File: src/rtl/sar_logic_cs_param_pkg.sv
// Shared types for the coarse/fine SAR controller: FSM state encoding,
// bit-decision phase constants and a width helper.
package sar_logic_pkg;

   typedef enum logic [2:0] {
      IDLE   = 3'd0,
      SAMPLE = 3'd1,
      COARSE = 3'd2,
      FINE   = 3'd3,
      DONE   = 3'd4
   } sar_state_e;

   // Each bit decision is two cycles: comparator clocked high, then low.
   localparam logic PH_A = 1'b0;
   localparam logic PH_B = 1'b1;

   function automatic int clog2_min1(input int v);
      return (v > 1) ? $clog2(v) : 1;
   endfunction

endpackage

File: src/rtl/sar_logic_cs_param_if.sv
// Signal bundle between the SAR controller and its analog front end.
// cnvst is a level request sampled in IDLE/DONE; eoc is a one-cycle completion strobe
// with sar valid from that cycle onwards (no ready/back-pressure exists).
interface sar_logic_cs_param_if #(
   parameter int N = 10,
   parameter int K = 5
);
   logic             cnvst;
   logic             cmp_out;
   logic             cmp_out_coarse;
   logic [N-1:0]     sar;
   logic             eoc;
   logic             cmp_clk;
   logic             cmp_clk_coarse;
   logic             s_clk;
   logic             s_clk_not;
   logic [2*N-1:0]   fine_btm;
   logic [2*N-1:0]   fine_btm_not;
   logic [2*K-1:0]   coarse_btm;
   logic [2*K-1:0]   coarse_btm_not;
   logic             fine_switch_drain;
   logic             fine_switch_drain_not;
   logic             coarse_switch_drain;
   logic             coarse_switch_drain_not;

   modport master (
      output cnvst, cmp_out, cmp_out_coarse,
      input  sar, eoc, cmp_clk, cmp_clk_coarse, s_clk, s_clk_not,
             fine_btm, fine_btm_not, coarse_btm, coarse_btm_not,
             fine_switch_drain, fine_switch_drain_not,
             coarse_switch_drain, coarse_switch_drain_not
   );

   modport slave (
      input  cnvst, cmp_out, cmp_out_coarse,
      output sar, eoc, cmp_clk, cmp_clk_coarse, s_clk, s_clk_not,
             fine_btm, fine_btm_not, coarse_btm, coarse_btm_not,
             fine_switch_drain, fine_switch_drain_not,
             coarse_switch_drain, coarse_switch_drain_not
   );
endinterface

File: src/rtl/sar_logic_cs_param_btm_switch_reg.sv
// Bottom-plate switch register array {P[W-1:0], N[W-1:0]}: clear, single-bit
// decision write (P=~d, N=d) and a masked bulk load of decisions.
module sar_btm_switch_reg
   import sar_logic_pkg::*;
#(
   parameter int W  = 5,
   parameter int IW = clog2_min1(W)
) (
   input  logic           clk,
   input  logic           rst,
   input  logic           clear_i,
   input  logic           set_i,
   input  logic [IW-1:0]  idx_i,
   input  logic           dec_i,
   input  logic           load_i,
   input  logic [W-1:0]   load_mask_i,
   input  logic [W-1:0]   load_dec_i,
   output logic [2*W-1:0] btm_o
);

   logic [W-1:0] p_q, p_d;
   logic [W-1:0] n_q, n_d;

   always_comb begin
      p_d = p_q;
      n_d = n_q;
      if (clear_i) begin
         p_d = '0;
         n_d = '0;
      end else begin
         if (load_i) begin
            p_d = (p_q & ~load_mask_i) | (~load_dec_i & load_mask_i);
            n_d = (n_q & ~load_mask_i) | (load_dec_i & load_mask_i);
         end
         if (set_i) begin
            p_d[idx_i] = ~dec_i;
            n_d[idx_i] = dec_i;
         end
      end
   end

   always_ff @(posedge clk or posedge rst) begin
      if (rst) begin
         p_q <= '0;
         n_q <= '0;
      end else begin
         p_q <= p_d;
         n_q <= n_d;
      end
   end

   assign btm_o = {p_q, n_q};

endmodule

File: src/rtl/sar_logic_cs_param.sv
// Coarse/fine SAR controller: sample for TS cycles, resolve K MSBs on the coarse
// comparator, hand them to the fine DAC, resolve the remaining bits, report.
module sar_logic_cs_param
   import sar_logic_pkg::*;
#(
   parameter int N  = 10,
   parameter int K  = 5,
   parameter int TS = 2
) (
   input  logic                 clk,
   input  logic                 rst,
   sar_logic_cs_param_if.slave  bus,
   output sar_state_e           dbg_state_o
);

   localparam int BW = clog2_min1(N);
   localparam int CW = clog2_min1(K);
   localparam int TW = clog2_min1(TS);
   localparam logic [BW-1:0] MSB_IDX    = BW'(N - 1);
   localparam logic [BW-1:0] COARSE_LSB = BW'(N - K);
   localparam logic [BW-1:0] FINE_MSB   = BW'(N - K - 1);
   localparam logic [TW-1:0] SAMPLE_END = TW'(TS - 1);

   sar_state_e      state_q;
   logic            ph_q;
   logic [BW-1:0]   bit_q;
   logic [TW-1:0]   cnt_q;
   logic [N-1:0]    sar_q;
   logic            eoc_q;
   logic            s_clk_q;
   logic            cmp_clk_q;
   logic            cmp_clk_coarse_q;
   logic            fine_drain_q;
   logic            coarse_drain_q;

   logic [2*N-1:0]  fine_btm;
   logic [2*K-1:0]  coarse_btm;

   logic            start_c;
   logic            coarse_set_c;
   logic            fine_set_c;
   logic            handoff_c;
   logic [CW-1:0]   coarse_idx_c;

   assign start_c      = ((state_q == IDLE) || (state_q == DONE)) && bus.cnvst;
   assign coarse_set_c = (state_q == COARSE) && (ph_q == PH_A);
   assign fine_set_c   = (state_q == FINE) && (ph_q == PH_A);
   assign handoff_c    = (state_q == COARSE) && (ph_q == PH_B) && (bit_q == COARSE_LSB);
   assign coarse_idx_c = CW'(bit_q - COARSE_LSB);

   sar_btm_switch_reg #(.W(K)) u_coarse_btm (
      .clk         (clk),
      .rst         (rst),
      .clear_i     (start_c),
      .set_i       (coarse_set_c),
      .idx_i       (coarse_idx_c),
      .dec_i       (bus.cmp_out_coarse),
      .load_i      (1'b0),
      .load_mask_i ('0),
      .load_dec_i  ('0),
      .btm_o       (coarse_btm)
   );

   // The coarse decisions (N half of the coarse array) land in the fine MSBs.
   sar_btm_switch_reg #(.W(N)) u_fine_btm (
      .clk         (clk),
      .rst         (rst),
      .clear_i     (start_c),
      .set_i       (fine_set_c),
      .idx_i       (bit_q),
      .dec_i       (bus.cmp_out),
      .load_i      (handoff_c),
      .load_mask_i ({{K{1'b1}}, {(N-K){1'b0}}}),
      .load_dec_i  ({coarse_btm[K-1:0], {(N-K){1'b0}}}),
      .btm_o       (fine_btm)
   );

   always_ff @(posedge clk or posedge rst) begin
      if (rst) begin
         state_q          <= IDLE;
         ph_q             <= PH_A;
         bit_q            <= '0;
         cnt_q            <= '0;
         sar_q            <= '0;
         eoc_q            <= 1'b0;
         s_clk_q          <= 1'b0;
         cmp_clk_q        <= 1'b0;
         cmp_clk_coarse_q <= 1'b0;
         fine_drain_q     <= 1'b0;
         coarse_drain_q   <= 1'b0;
      end else begin
         eoc_q <= 1'b0;
         case (state_q)
            IDLE: begin
               if (bus.cnvst) begin
                  state_q <= SAMPLE;
                  s_clk_q <= 1'b1;
                  cnt_q   <= '0;
               end
            end
            SAMPLE: begin
               if (cnt_q == SAMPLE_END) begin
                  state_q          <= COARSE;
                  s_clk_q          <= 1'b0;
                  coarse_drain_q   <= 1'b1;
                  cmp_clk_coarse_q <= 1'b1;
                  ph_q             <= PH_A;
                  bit_q            <= MSB_IDX;
               end else begin
                  cnt_q <= cnt_q + TW'(1);
               end
            end
            COARSE: begin
               if (ph_q == PH_A) begin
                  cmp_clk_coarse_q <= 1'b0;
                  ph_q             <= PH_B;
               end else if (bit_q == COARSE_LSB) begin
                  state_q        <= FINE;
                  coarse_drain_q <= 1'b0;
                  fine_drain_q   <= 1'b1;
                  cmp_clk_q      <= 1'b1;
                  ph_q           <= PH_A;
                  bit_q          <= FINE_MSB;
               end else begin
                  bit_q            <= bit_q - BW'(1);
                  cmp_clk_coarse_q <= 1'b1;
                  ph_q             <= PH_A;
               end
            end
            FINE: begin
               if (ph_q == PH_A) begin
                  cmp_clk_q <= 1'b0;
                  ph_q      <= PH_B;
               end else if (bit_q == '0) begin
                  // Fine N half already holds every decision (coarse copied in).
                  state_q      <= DONE;
                  fine_drain_q <= 1'b0;
                  eoc_q        <= 1'b1;
                  sar_q        <= fine_btm[N-1:0];
               end else begin
                  bit_q     <= bit_q - BW'(1);
                  cmp_clk_q <= 1'b1;
                  ph_q      <= PH_A;
               end
            end
            DONE: begin
               if (bus.cnvst) begin
                  state_q <= SAMPLE;
                  s_clk_q <= 1'b1;
                  cnt_q   <= '0;
               end else begin
                  state_q <= IDLE;
               end
            end
            default: state_q <= IDLE;
         endcase
      end
   end

   assign bus.sar                     = sar_q;
   assign bus.eoc                     = eoc_q;
   assign bus.cmp_clk                 = cmp_clk_q;
   assign bus.cmp_clk_coarse          = cmp_clk_coarse_q;
   assign bus.s_clk                   = s_clk_q;
   assign bus.s_clk_not               = ~s_clk_q;
   assign bus.fine_btm                = fine_btm;
   assign bus.fine_btm_not            = ~fine_btm;
   assign bus.coarse_btm              = coarse_btm;
   assign bus.coarse_btm_not          = ~coarse_btm;
   assign bus.fine_switch_drain       = fine_drain_q;
   assign bus.fine_switch_drain_not   = ~fine_drain_q;
   assign bus.coarse_switch_drain     = coarse_drain_q;
   assign bus.coarse_switch_drain_not = ~coarse_drain_q;
   assign dbg_state_o                 = state_q;

endmodule

File: src/flat_wrapper.sv
// flat-port wrapper written by rule: the top's interface ports become plain ports
module sar_logic_cs_param_flat import sar_logic_pkg::*;
#(
   parameter int N  = 10,
   parameter int K  = 5,
   parameter int TS = 2
)
  (clk, rst, dbg_state_o, bus_cnvst, bus_cmp_out, bus_cmp_out_coarse, bus_sar, bus_eoc, bus_cmp_clk, bus_cmp_clk_coarse, bus_s_clk, bus_s_clk_not, bus_fine_btm, bus_fine_btm_not, bus_coarse_btm, bus_coarse_btm_not, bus_fine_switch_drain, bus_fine_switch_drain_not, bus_coarse_switch_drain, bus_coarse_switch_drain_not);
  sar_logic_cs_param_if #(.N(N), .K(K)) bus_i ();
  input  logic clk;
  input  logic rst;
  output sar_state_e dbg_state_o;
  input wire logic [$bits(bus_i.cnvst)-1:0] bus_cnvst;
  input wire logic [$bits(bus_i.cmp_out)-1:0] bus_cmp_out;
  input wire logic [$bits(bus_i.cmp_out_coarse)-1:0] bus_cmp_out_coarse;
  output wire logic [$bits(bus_i.sar)-1:0] bus_sar;
  output wire logic [$bits(bus_i.eoc)-1:0] bus_eoc;
  output wire logic [$bits(bus_i.cmp_clk)-1:0] bus_cmp_clk;
  output wire logic [$bits(bus_i.cmp_clk_coarse)-1:0] bus_cmp_clk_coarse;
  output wire logic [$bits(bus_i.s_clk)-1:0] bus_s_clk;
  output wire logic [$bits(bus_i.s_clk_not)-1:0] bus_s_clk_not;
  output wire logic [$bits(bus_i.fine_btm)-1:0] bus_fine_btm;
  output wire logic [$bits(bus_i.fine_btm_not)-1:0] bus_fine_btm_not;
  output wire logic [$bits(bus_i.coarse_btm)-1:0] bus_coarse_btm;
  output wire logic [$bits(bus_i.coarse_btm_not)-1:0] bus_coarse_btm_not;
  output wire logic [$bits(bus_i.fine_switch_drain)-1:0] bus_fine_switch_drain;
  output wire logic [$bits(bus_i.fine_switch_drain_not)-1:0] bus_fine_switch_drain_not;
  output wire logic [$bits(bus_i.coarse_switch_drain)-1:0] bus_coarse_switch_drain;
  output wire logic [$bits(bus_i.coarse_switch_drain_not)-1:0] bus_coarse_switch_drain_not;
  assign bus_i.cnvst = bus_cnvst;
  assign bus_i.cmp_out = bus_cmp_out;
  assign bus_i.cmp_out_coarse = bus_cmp_out_coarse;
  assign bus_sar = bus_i.sar;
  assign bus_eoc = bus_i.eoc;
  assign bus_cmp_clk = bus_i.cmp_clk;
  assign bus_cmp_clk_coarse = bus_i.cmp_clk_coarse;
  assign bus_s_clk = bus_i.s_clk;
  assign bus_s_clk_not = bus_i.s_clk_not;
  assign bus_fine_btm = bus_i.fine_btm;
  assign bus_fine_btm_not = bus_i.fine_btm_not;
  assign bus_coarse_btm = bus_i.coarse_btm;
  assign bus_coarse_btm_not = bus_i.coarse_btm_not;
  assign bus_fine_switch_drain = bus_i.fine_switch_drain;
  assign bus_fine_switch_drain_not = bus_i.fine_switch_drain_not;
  assign bus_coarse_switch_drain = bus_i.coarse_switch_drain;
  assign bus_coarse_switch_drain_not = bus_i.coarse_switch_drain_not;
  sar_logic_cs_param #(.N(N), .K(K), .TS(TS)) u_core (.clk(clk), .rst(rst), .bus(bus_i), .dbg_state_o(dbg_state_o));
endmodule
File: config.mk
export PLATFORM = asap7
export DESIGN_NAME = sar_logic_cs_param_flat
export DESIGN_NICKNAME = d
export VERILOG_FILES = /design/src/rtl/sar_logic_cs_param_pkg.sv /design/src/rtl/sar_logic_cs_param_if.sv /design/src/rtl/sar_logic_cs_param_btm_switch_reg.sv /design/src/rtl/sar_logic_cs_param.sv /design/src/flat_wrapper.sv
export SDC_FILE = /design/constraint.sdc
export NUM_CORES = 1
export LEC_CHECK = 0
export ABC_AREA = 1
export BUFFER_PORTS_ARGS = -buffer_cell BUFx2_ASAP7_75t_R
export CORE_MARGIN = 2
export CORE_UTILIZATION = 32
export CORNER = TC
export CTS_BUF_LIST = BUFx16f_ASAP7_75t_R
export DETAILED_ROUTE_END_ITERATION = 10
export HOLD_SLACK_MARGIN = 10.0
export SYNTH_ARGS = -nofsm -noshare
export SYNTH_HDL_FRONTEND = slang
export SYNTH_SLANG_ARGS = --single-unit
File: constraint.sdc
# times in ps, capacitances in fF
create_clock -name clk -period 280 [get_ports clk]
set_input_delay 28 -clock clk [delete_from_list [all_inputs] [get_ports clk]]
set_output_delay 28 -clock clk [all_outputs]
set_load 5 [all_outputs]
==> summary.txt, run 1 <==
Die X-Extent: 16.3 um
Antenna Violating Nets Remaining: 0
WL M4: 112 um
Placed Area: 59.6 um^2
Combinational share of power: 0.624
Seq pwr share: 0.242
Status: finished, final reports clean
CP startpoint kind: register
Root Buffer: BUFx16f
Synthesized instance count: 339
Psw: 0.825 mW
Min cycle time layout: 269 ps
Via-per-instance ratio: 5.98
Worst EP arrival: 290 ps
Vias in the first global route: 3350
Hold_ws: 11.9 ps
Final hold violations: 0
Pin count of the biggest net entering global routing: 31
Most frequent cell after synthesis: INVx1
Yosys top cell area share: 0.434
Worst setup margin: 11.0 ps
Main synth FF type: DFFASRHQNx1
XOR/XNOR share of the synthesized area: 0
Internal power: 0.778 mW
CTS Buffer Depth: 2
Clock power frac: 0.134
Residual DRC: 0
CTS tree: built
Synth area leaders: DFFASRHQNx1 43%, INVx1 5.7%, NAND2x1 5.6%
Power density cells: 25900 nW/um^2
Simple-gate share of the synthesized area: 0.294
CTS Buf Count: 5
Adder-cell share of the synthesized area: 0
Synthesized area per cell: 0.142 um^2
Final setup TNS: 0 ps
Total grt overflow: 0
Final setup violation count: 0
Max_slew headroom: 0.612
Final worst path period share: 0.961
Post-route cell area: 62.0 um^2
Worst-margin pin slew: 124 ps
Area fraction in compound gates after synthesis: 0.172
ANT cells: 0
Post-synth ARST share: 1.00
Drt wl/cell: 2.03 um
M3 WL: 592 um
Total Power: 1.60 mW
Core area: 145 um^2
Register area share after synthesis: 0.434
Synth Warn #: 1
Hold-fix buffers at CTS: 0
Fin. max-slew vios: 0
Crit path max fanout: 6
Fmax: 3.72 GHz
Worst hold path type: input port to asynchronous set/reset pin
Leak: 45.7 nW
Drt pass-1 iters: 2
Area grow syn2layout: 28.9%
Sw Share: 0.515
Port Buf Inserts: 86
Pre-CTS WS: 4.40 ps
H-tree depth: 2
# rows: 44
Register bit total from synthesis: 55
Clock skew: 4.34 ps
Commonest cells in the synthesized netlist: 63 x INVx1, 55 x DFFASRHQNx1, 31 x NAND2x1, 25 x NOR2x1, 20 x AND3x1
Worst skew pair latency: 43 ps
DPL Wire Length: 961 um
Die H: 16.3 um
Starting DRC count in detailed routing: 83
Share of cells above drive strength 1: 0.330
I/O pin total: 87
Worst-case vdd ir drop: 5.14 mV
Cell variety after synth: 33
Largest family of logic cells by synthesized area: simple AND/OR/NAND/NOR gates
Crit Path Category: register to register
Worst Path Required: 301 ps
Die ar.: 264 um^2
Starting Density: 0.332
Max-cap violations: 0
Cell taking the most area after synthesis: DFFASRHQNx1
Drt total wl: 1.19 mm
RSZ-0062 raised after global routing: false
Critical Path Sink Type: register
Cell Area, Synth: 48.1 um^2
Total GRT Usage: 0.0548
DRT M2 WL: 426 um
# nets final: 501
Vias: 3497
First-pass GRT wire length: 1.85 mm
Clock Sinks: 55
RD Place Congestion: 0.579
Clk slew on worst S/H paths: 16 ps
==> routing by layer <==
metal | track usage | share of wire | up-vias
M4 | 0.0169 | 0.095 | 53
M2 | 0.118 | 0.36 | 1909
M1 | - | - | 1324
M7 | 0 | 0 | -
M3 | 0.113 | 0.50 | 211
M6 | 0 | 0 | 0
M5 | 0.0181 | 0.045 | 0
==> path summary, 6_finish.rpt <==
| kind | slack (ps) | start | cells after the start | end |
|---|---|---|---|---|
| min | 12 | rst | 2 | u_core.bus.eoc |
| min reg2reg | 60 | u_core.u_fine_btm.p_q[2] | 1 | u_core.u_fine_btm.p_q[2] |
| min in group clk | 20 | bus_cmp_out_coarse | 3 | u_core.u_coarse_btm.p_q[3] |
| max in group asynchronous | 185 | rst | 3 | u_core.ph_q |
| max | 11 | u_core.dbg_state_o[2] | 7 | u_core.u_fine_btm.p_q[5] |
| max reg2reg | 11 | u_core.dbg_state_o[2] | 7 | u_core.u_fine_btm.p_q[5] |
==> sequential cells by signal, indices dropped and copies added (netlist names) <==
name and cells:
u_core.u_fine_btm.p_q 10, u_core.bus.s_clk 1, u_core.bus.eoc 1, u_core.cnt_q 1, u_core.bus.sar 10, u_core.u_coarse_btm.n_q 5, u_core.ph_q 1, u_core.bus.coarse_switch_drain 1
u_core.bus.fine_switch_drain 1, u_core.dbg_state_o 3, u_core.bus.cmp_clk_coarse 1, u_core.bit_q 4, u_core.bus.cmp_clk 1, u_core.u_coarse_btm.p_q 5, u_core.u_fine_btm.n_q 10
==> stage by stage <==
step	cells	util
2_1_floorplan	393	-
3_3_place_gp	572	0.411
3_5_place_dp	572	0.411
4_1_cts	580	0.423
5_1_grt	585	0.428
6_report	585	0.428
==> layout make-up <==
class                   instances  area, um^2
clock buffers                   5        1.60
clock inverters                 3       0.190
fillers                       750        83.0
inverters                      74        3.57
multi-input cells             198        22.5
flip-flops and latches         55        20.8
well taps                      88        2.57
tie cells                      55        2.41
repair buffers                107        8.34
==> kinds of logic (layout without fill, tap and decap cells) <==
family | Yosys count | count (layout)
AOI/OAI and AO/OA | 71 | 71
buffers and inverters | 85 | 189
DFF | 55 | 55
other | 1 | 55
and+or+nand+nor | 127 | 127
==> power by group through the flow <==
| stage | sequential, mW | clock [mW] | combinational (mW) |
|---|---|---|---|
| 5_1_grt | 0.394 | 0.223 | 1.05 |
| 3_5_place_dp | 0.401 | 0 | 0.983 |
| 6_report | 0.388 | 0.215 | 1.00 |
| 2_1_floorplan | 0.452 | 0 | 0.719 |
| 3_3_place_gp | 0.401 | 0 | 0.979 |
| 4_1_cts | 0.398 | 0.217 | 0.986 |
==> worst max-delay path: stages (launching register included) <==
cell and delay, ps:
DFFASRHQNx1 80, NAND2x2 40, NOR2x2 29, NAND2x2 32
NOR2x2 18, NAND2x1 19, NAND2x1 14, AOI21x1 13
==> timing repair <==
| action | CTS | global route |
|---|---|---|
| gates resized for setup | 0 | 1 |
| setup endpoints to repair | 0 | 12 |
| setup buffers | 0 | 5 |
==> layout by cell type, fill, tap and decap left out, types with 2 or more instances in the layout <==
master and n:
BUFx2 86, INVx1 62, DFFASRHQNx1 55, TIEHIx1 55, NAND2x1 30, NOR2x1 25
AND3x1 20, AO21x1 18, OAI22x1 18, OAI21x1 18, BUFx3 17, NAND2x2 13
NAND3x1 13, NOR2x2 9, AOI21x1 9, INVx2 7, INVx3 6, AND2x2 5
BUFx16f 5, OA21x2 4, BUFx6f 4, NOR3x1 3, OR3x1 3, NOR3x2 2
AO22x1 2
(Power assumes the default switching activity.)
==> run 2: changes to the inputs <==
Settings changed: CORE_ASPECT_RATIO set to 1.25.
==> run 2 against run 1 <==
Setup slack got worse by 1.2 ps. Hold slack got worse by 3.9 ps. Final area barely moved. Highest routed layer unchanged. Total power shrank 0.78%. Die area is 0.23% higher. Combinational power barely moved. Global-route usage shrank 0.26 points. Cell count grew 1.5%.
==> summary.txt, run 2 (same netlist as run 1, synthesis figures left out) <==
Status: finished, final reports clean
Clock Sinks: 55 (unchanged)
Drt pass-1 iters: 4 (+2)
Internal power: 0.775 mW (-0.36%)
Total GRT Usage: 0.0522 (-0.00257)
Vias in the first global route: 3309 (-1.2%)
Clock skew: 3.27 ps (-1.08 ps)
Share of cells above drive strength 1: 0.326 (-0.00407)
RSZ-0062 raised after global routing: false
Worst Path Required: 314 ps (+13 ps)
Worst skew pair latency: 42 ps (about the same)
RD Place Congestion: 0.573 (-1.0%)
Max_slew headroom: 0.538 (-0.0745)
Fmax: 3.70 GHz (-0.46%)
Commonest cells after routing, fill and taps aside: 86 x BUFx2, 62 x INVx1, 55 x DFFASRHQNx1, 55 x TIEHIx1, 31 x NAND2x1
Combinational share of power: 0.619 (-0.005)
CTS Buf Count: 5 (unchanged)
Worst hold path type: input port to asynchronous set/reset pin
# nets final: 499 (-0.40%)
Root Buffer: BUFx16f
Starting Density: 0.327 (-0.00512)
Multi-input logic area: 22.4 um^2 (-0.19%)
Final hold violations: 0 (unchanged)
Drt total wl: 1.14 mm (-3.5%)
Power density cells: 25600 nW/um^2 (-0.87%)
Sequential Area: 20.8 um^2 (unchanged)
Reg2reg start: u_core.bit_q[1]
Via-per-instance ratio: 5.79 (-3.1%)
Final setup violation count: 0 (unchanged)
Min cycle time layout: 270 ps (+1.24 ps)
Starting DRC count in detailed routing: 59 (-29%)
Psw: 0.816 mW (-1.2%)
H-tree depth: 2 (unchanged)
Seq pwr share: 0.249 (+0.007)
Core area: 147 um^2 (+1.6%)
Clk slew on worst S/H paths: 14 ps (-2 ps)
Total grt overflow: 0 (unchanged)
Drt wl/cell: 1.93 um (-4.9%)
CTS Buffer Depth: 2 (unchanged)
Die ar.: 265 um^2 (+0.23%)
Worst-margin pin slew: 148 ps (+23.8 ps)
Residual DRC: 0 (unchanged)
# rows: 50 (+14%)
Crit Path Category: register to register
Critical Path Sink Type: register
First-pass GRT wire length: 1.80 mm (-2.9%)
Die H: 17.7 um (+8.9%)
Final worst path period share: 0.965 (+0.00444)
Antenna Violating Nets Remaining: 0 (unchanged)
Worst-case vdd ir drop: 8.63 mV (+68%)
Commonest non-fill, non-tap cell in the layout: BUFx2
DPL Wire Length: 962 um (+0.14%)
ANT cells: 0 (unchanged)
CTS tree: built
CP startpoint kind: register
Max-cap violations: 0 (unchanged)
Crit path max fanout: 10 (+4)
Die X-Extent: 15.0 um (-8.0%)
Vias: 3439 (-1.7%)
Area grow syn2layout: 29.0% (about the same)
Worst EP arrival: 304 ps (+14 ps)
Final setup TNS: 0 ps (unchanged)
Worst setup path startpoint: u_core.bit_q[1]
Leak: 45.4 nW (-0.78%)
Port Buf Inserts: 86 (unchanged)
I/O pin total: 87 (unchanged)
Fin. max-slew vios: 0 (unchanged)
Sw Share: 0.513 (-0.00202)
Filler cell count: 773 (+3.1%)
Total Power: 1.59 mW (-0.78%)
Clock power frac: 0.131 (-0.003)
Pin count of the biggest net entering global routing: 56 (+81%)
==> run 2: changes by cell type in the layout (fill, tap and decap cells not counted), sizes merged <==
cell  delta
BUF      -2
INV      -1
==> run 2: worst max-delay path: stages (launching register included) <==
cell and delay (ps):
DFFASRHQNx1 91, NAND2x2 35, NOR2x2 23, INVx3 17
NOR2x2 22, BUFx6f 29, AND3x1 18, AO21x2 25
==> run 2: metrics by stage <==
stage | instance area (um^2) | hold slack (ps) | setup slack, ps | utilization | instances
after CTS | 62.0 | 17.7 | 1.63 | 0.421 | 593
after global placement | 60.1 | 58.1 | 5.95 | 0.408 | 585
after floorplan | 50.4 | 47.3 | 9.20 | - | 393
final | 62.1 | 7.98 | 9.72 | 0.421 | 594
after detailed placement | 60.1 | 59.6 | -1.66 | 0.408 | 585
after global routing | 62.1 | 18.5 | 0.521 | 0.421 | 594
==> run 2: final timing paths <==
path | end | slack (ps) | depth (start not counted)
setup / recovery | u_core.bus.sar[2] | 10 | 7
hold / removal | u_core.bus.coarse_switch_drain | 8 | 3
setup reg to reg | u_core.bus.sar[2] | 10 | 7
hold reg to reg | u_core.u_fine_btm.p_q[2] | 59 | 1
max in group asynchronous | u_core.cnt_q | 221 | 3
min in group clk | u_core.u_coarse_btm.p_q[3] | 21 | 3
==> run 2: power groups by stage <==
stage / clock network, mW / registers (mW) / logic [mW]
finish: 0.209 / 0.397 / 0.985
global route: 0.218 / 0.403 / 1.03
CTS: 0.211 / 0.398 / 0.996
detailed placement: 0 / 0.404 / 0.986
global placement: 0 / 0.403 / 0.980
floorplan: 0 / 0.452 / 0.719
==> run 2: timing repair <==
action	4_1_cts	5_1_grt
hold buffers	0	0
setup endpoints to repair	1	12
setup buffers	1	1
gates resized for setup	0	1
pin swaps	0	0
==> run 2: cell type report <==
type	instances	share of cell area
well taps	100	0.0470
clock inverters	2	0.00188
clock buffers	5	0.0258
inverters	74	0.0576
multi-input cells	198	0.361
flip-flops and latches	55	0.336
repair buffers	105	0.132
tie cells	55	0.0388
==> run 2: per-layer routing <==
layer	vias to the layer above	GRT usage	wire length (um)
M1	1319	-	-
M2	1879	0.105	403
M3	185	0.111	598
M4	56	0.0197	94
M5	0	0.0168	47
M6	0	0	0
M7	-	0	0
==> run 3: changes to the inputs <==
Settings changed: ABC_AREA 1 to 0, CAP_MARGIN set to 20.
==> run 3 against run 2 <==
Combinational power grew 8%. Maximum frequency shrank 1.6%. Sequential power grew 15%. Count of clock-buffer cells in the layout is the same. Critical endpoint is now u_core.u_fine_btm.n_q[9]. Non-clock buffer count shrank 2. Clock skew grew 0.62 ps. Wire length grew 3.4%. Critical path type unchanged. Cell count shrank 5.2%.
==> summary.txt, run 3 <==
Pin count of the biggest net entering global routing: 30 (-46%)
Yosys top cell area share: 0.472 (+0.0380)
WL M4: 96 um (+2.1%)
R2R depth: 4 (-3)
Worst-margin pin slew: 128 ps (-19.7 ps)
Drt total wl: 1.18 mm (+3.4%)
Reg2reg start: u_core.dbg_state_o[0]
Crit-path most repeated cell: OR4x1
Worst hold path type: input port to asynchronous set/reset pin
Register area share after synthesis: 0.472 (+0.0380)
CP max stage delay: 81 ps (-11 ps)
Cell taking the most area after synthesis: DFFASRHQNx1
Crit path max fanout: 10 (unchanged)
Slowest CP cell: DFFASRHQNx1
Max layer used: M5
Die X-Extent: 14.5 um (-3.0%)
Synth area leaders: DFFASRHQNx1 47%, OA21x2 5.8%, INVx1 5.7%
Critical Path Sink Type: register
WP buf/inv: 1 (-1)
Root Buffer: BUFx16f
Main synth FF type: DFFASRHQNx1
Via-per-instance ratio: 6.24 (+7.8%)
Worst EP arrival: 312 ps (+7 ps)
Commonest cells in the synthesized netlist: 58 x INVx1, 55 x DFFASRHQNx1, 25 x OA21x2, 19 x NAND2x1, 18 x OR2x2
Synth Warn #: 1 (unchanged)
Min cycle time layout: 275 ps (+4.50 ps)
Die H: 17.1 um (-3.2%)
Drt pass-1 iters: 4 (unchanged)
Clock Sinks: 55 (unchanged)
# nets final: 471 (-5.6%)
CTS Buffer Depth: 2 (unchanged)
M3 WL: 622 um (+4.0%)
Max-cap violations: 0 (unchanged)
FF-to-FF End: u_core.u_fine_btm.n_q[9]
Commonest cells after routing, fill and taps aside: 86 x BUFx2, 59 x INVx1, 55 x DFFASRHQNx1, 55 x TIEHIx1, 25 x OA21x2
Post-synth ARST share: 1.00 (unchanged)
Post-CTS Resized: 0 (unchanged)
Vias: 3515 (+2.2%)
DPL Wire Length: 945 um (-1.8%)
Drt wl/cell: 2.10 um (+9.1%)
Final worst path period share: 0.981 (+0.0161)
Power density cells: 30100 nW/um^2 (+17%)
Worst Path Required: 317 ps (+3 ps)
Status: finished, final reports clean
Cell variety after synth: 38 (+15%)
Area grow syn2layout: 29.8%
Register bit total from synthesis: 55 (unchanged)
Share of cells above drive strength 1: 0.411 (+0.0852)
CTS tree: built
H-tree depth: 2 (unchanged)
Max_slew headroom: 0.599 (+0.0614)
Fin. max-slew vios: 0 (unchanged)
Worst-case vdd ir drop: 11.0 mV (+27%)
First-pass GRT wire length: 1.82 mm (+0.83%)
RD Place Congestion: 0.600 (+4.8%)
Top Family by Delay on Critical Path: simple AND/OR/NAND/NOR gates
Starting Density: 0.327 (+0.000756)
Residual DRC: 0 (unchanged)
Total Power: 1.73 mW (+8.7%)
Most frequent cell after synthesis: INVx1
Worst skew pair latency: 42 ps (about the same)
Clk slew on worst S/H paths: 14 ps (about the same)
# rows: 48 (-4.0%)
Die ar.: 249 um^2 (-6.1%)
Core area: 135 um^2 (-8.3%)
I/O pin total: 87 (unchanged)
Fmax: 3.64 GHz (-1.6%)
Final hold violations: 0 (unchanged)
CTS Buf Count: 5 (unchanged)
Final setup TNS: 0 ps (unchanged)
Port Buf Inserts: 86 (unchanged)
Critical path cell sequence: BUFx3 -> OR4x1 -> OR4x1 -> OA211x2
Synthesized area per cell: 0.139 um^2 (-2.0%)
RSZ-0062 raised after global routing: false
Total GRT Usage: 0.0562 (+0.00395)
Worst setup path startpoint: u_core.dbg_state_o[0]
Hold-fix buffers at CTS: 0 (unchanged)
Vias in the first global route: 3313 (+0.12%)
Starting DRC count in detailed routing: 92 (+56%)
Leak: 41.5 nW (-8.5%)
Final setup violation count: 0 (unchanged)
FF-to-FF setup slack: 5 ps (-4 ps)
ANT cells: 0 (unchanged)
DRT M2 WL: 403 um (unchanged)
Crit Path Category: register to register
Commonest non-fill, non-tap cell in the layout: BUFx2
CP startpoint kind: register
Post-CTS setup buffer count: 0 (-1)
Cell Area, Synth: 44.2 um^2 (-8.1%)
Antenna Violating Nets Remaining: 0 (unchanged)
Synthesized instance count: 318 (-6.2%)
Clock skew: 3.88 ps (+0.618 ps)
Total grt overflow: 0 (unchanged)
[run 3: cell type report]
| class | instances | area, um^2 |
|---|---|---|
| well taps | 96 | 2.80 |
| multi-input cells | 183 | 18.6 |
| fillers | 722 | 77.7 |
| clock buffers | 5 | 1.60 |
| repair buffers | 103 | 7.99 |
| inverters | 63 | 2.97 |
| tie cells | 55 | 2.41 |
| clock inverters | 3 | 0.146 |
| flip-flops and latches | 55 | 20.8 |
[run 3: worst max-delay path by stage]
stage | to | slack [ps] | cells after the start
floorplan | u_core.u_fine_btm.p_q[2] | 14 | 6
global placement | u_core.u_fine_btm.n_q[6] | 12 | 4
detailed placement | u_core.u_fine_btm.n_q[6] | 10 | 4
finish | u_core.u_fine_btm.n_q[9] | 5 | 4
CTS | u_core.u_coarse_btm.n_q[0] | 9 | 6
global route | u_core.u_coarse_btm.n_q[0] | 1 | 6
[run 3: kinds of logic (layout without fill, tap and decap cells)]
family                 count (synthesis)  in the layout  synth area share
other                                  1             55          0.000989
and+or+nand+nor                      102            102             0.216
buffers and inverters                 79            174             0.106
AOI/OAI and AO/OA                     81             81             0.206
DFF                                   55             55             0.472
[run 3: through the flow]
stage	area [um^2]	hold slack, ps	worst slack [ps]	std cells	utilization
final	57.4	10.3	5.22	563	0.425
after global routing	57.4	11.5	1.05	563	0.425
after CTS	57.4	13.9	9.10	563	0.425
after detailed placement	55.7	60.9	10.5	555	0.412
after global placement	55.7	61.0	12.1	555	0.412
after floorplan	46.6	39.5	13.6	372	-
[run 3: power by group]
part	leakage (nW)	internal [mW]	switching, mW
Clock	2.66	0.126	0.0843
Combinational	29.6	0.425	0.636
Sequential	9.24	0.371	0.0855
Total	41.5	0.922	0.806
[run 3: layer usage]
layer,track usage,up-vias
M3,0.120,222
M6,0,0
M1,-,1296
M4,0.0187,61
M5,0.0214,0
M2,0.111,1936
M7,0,-
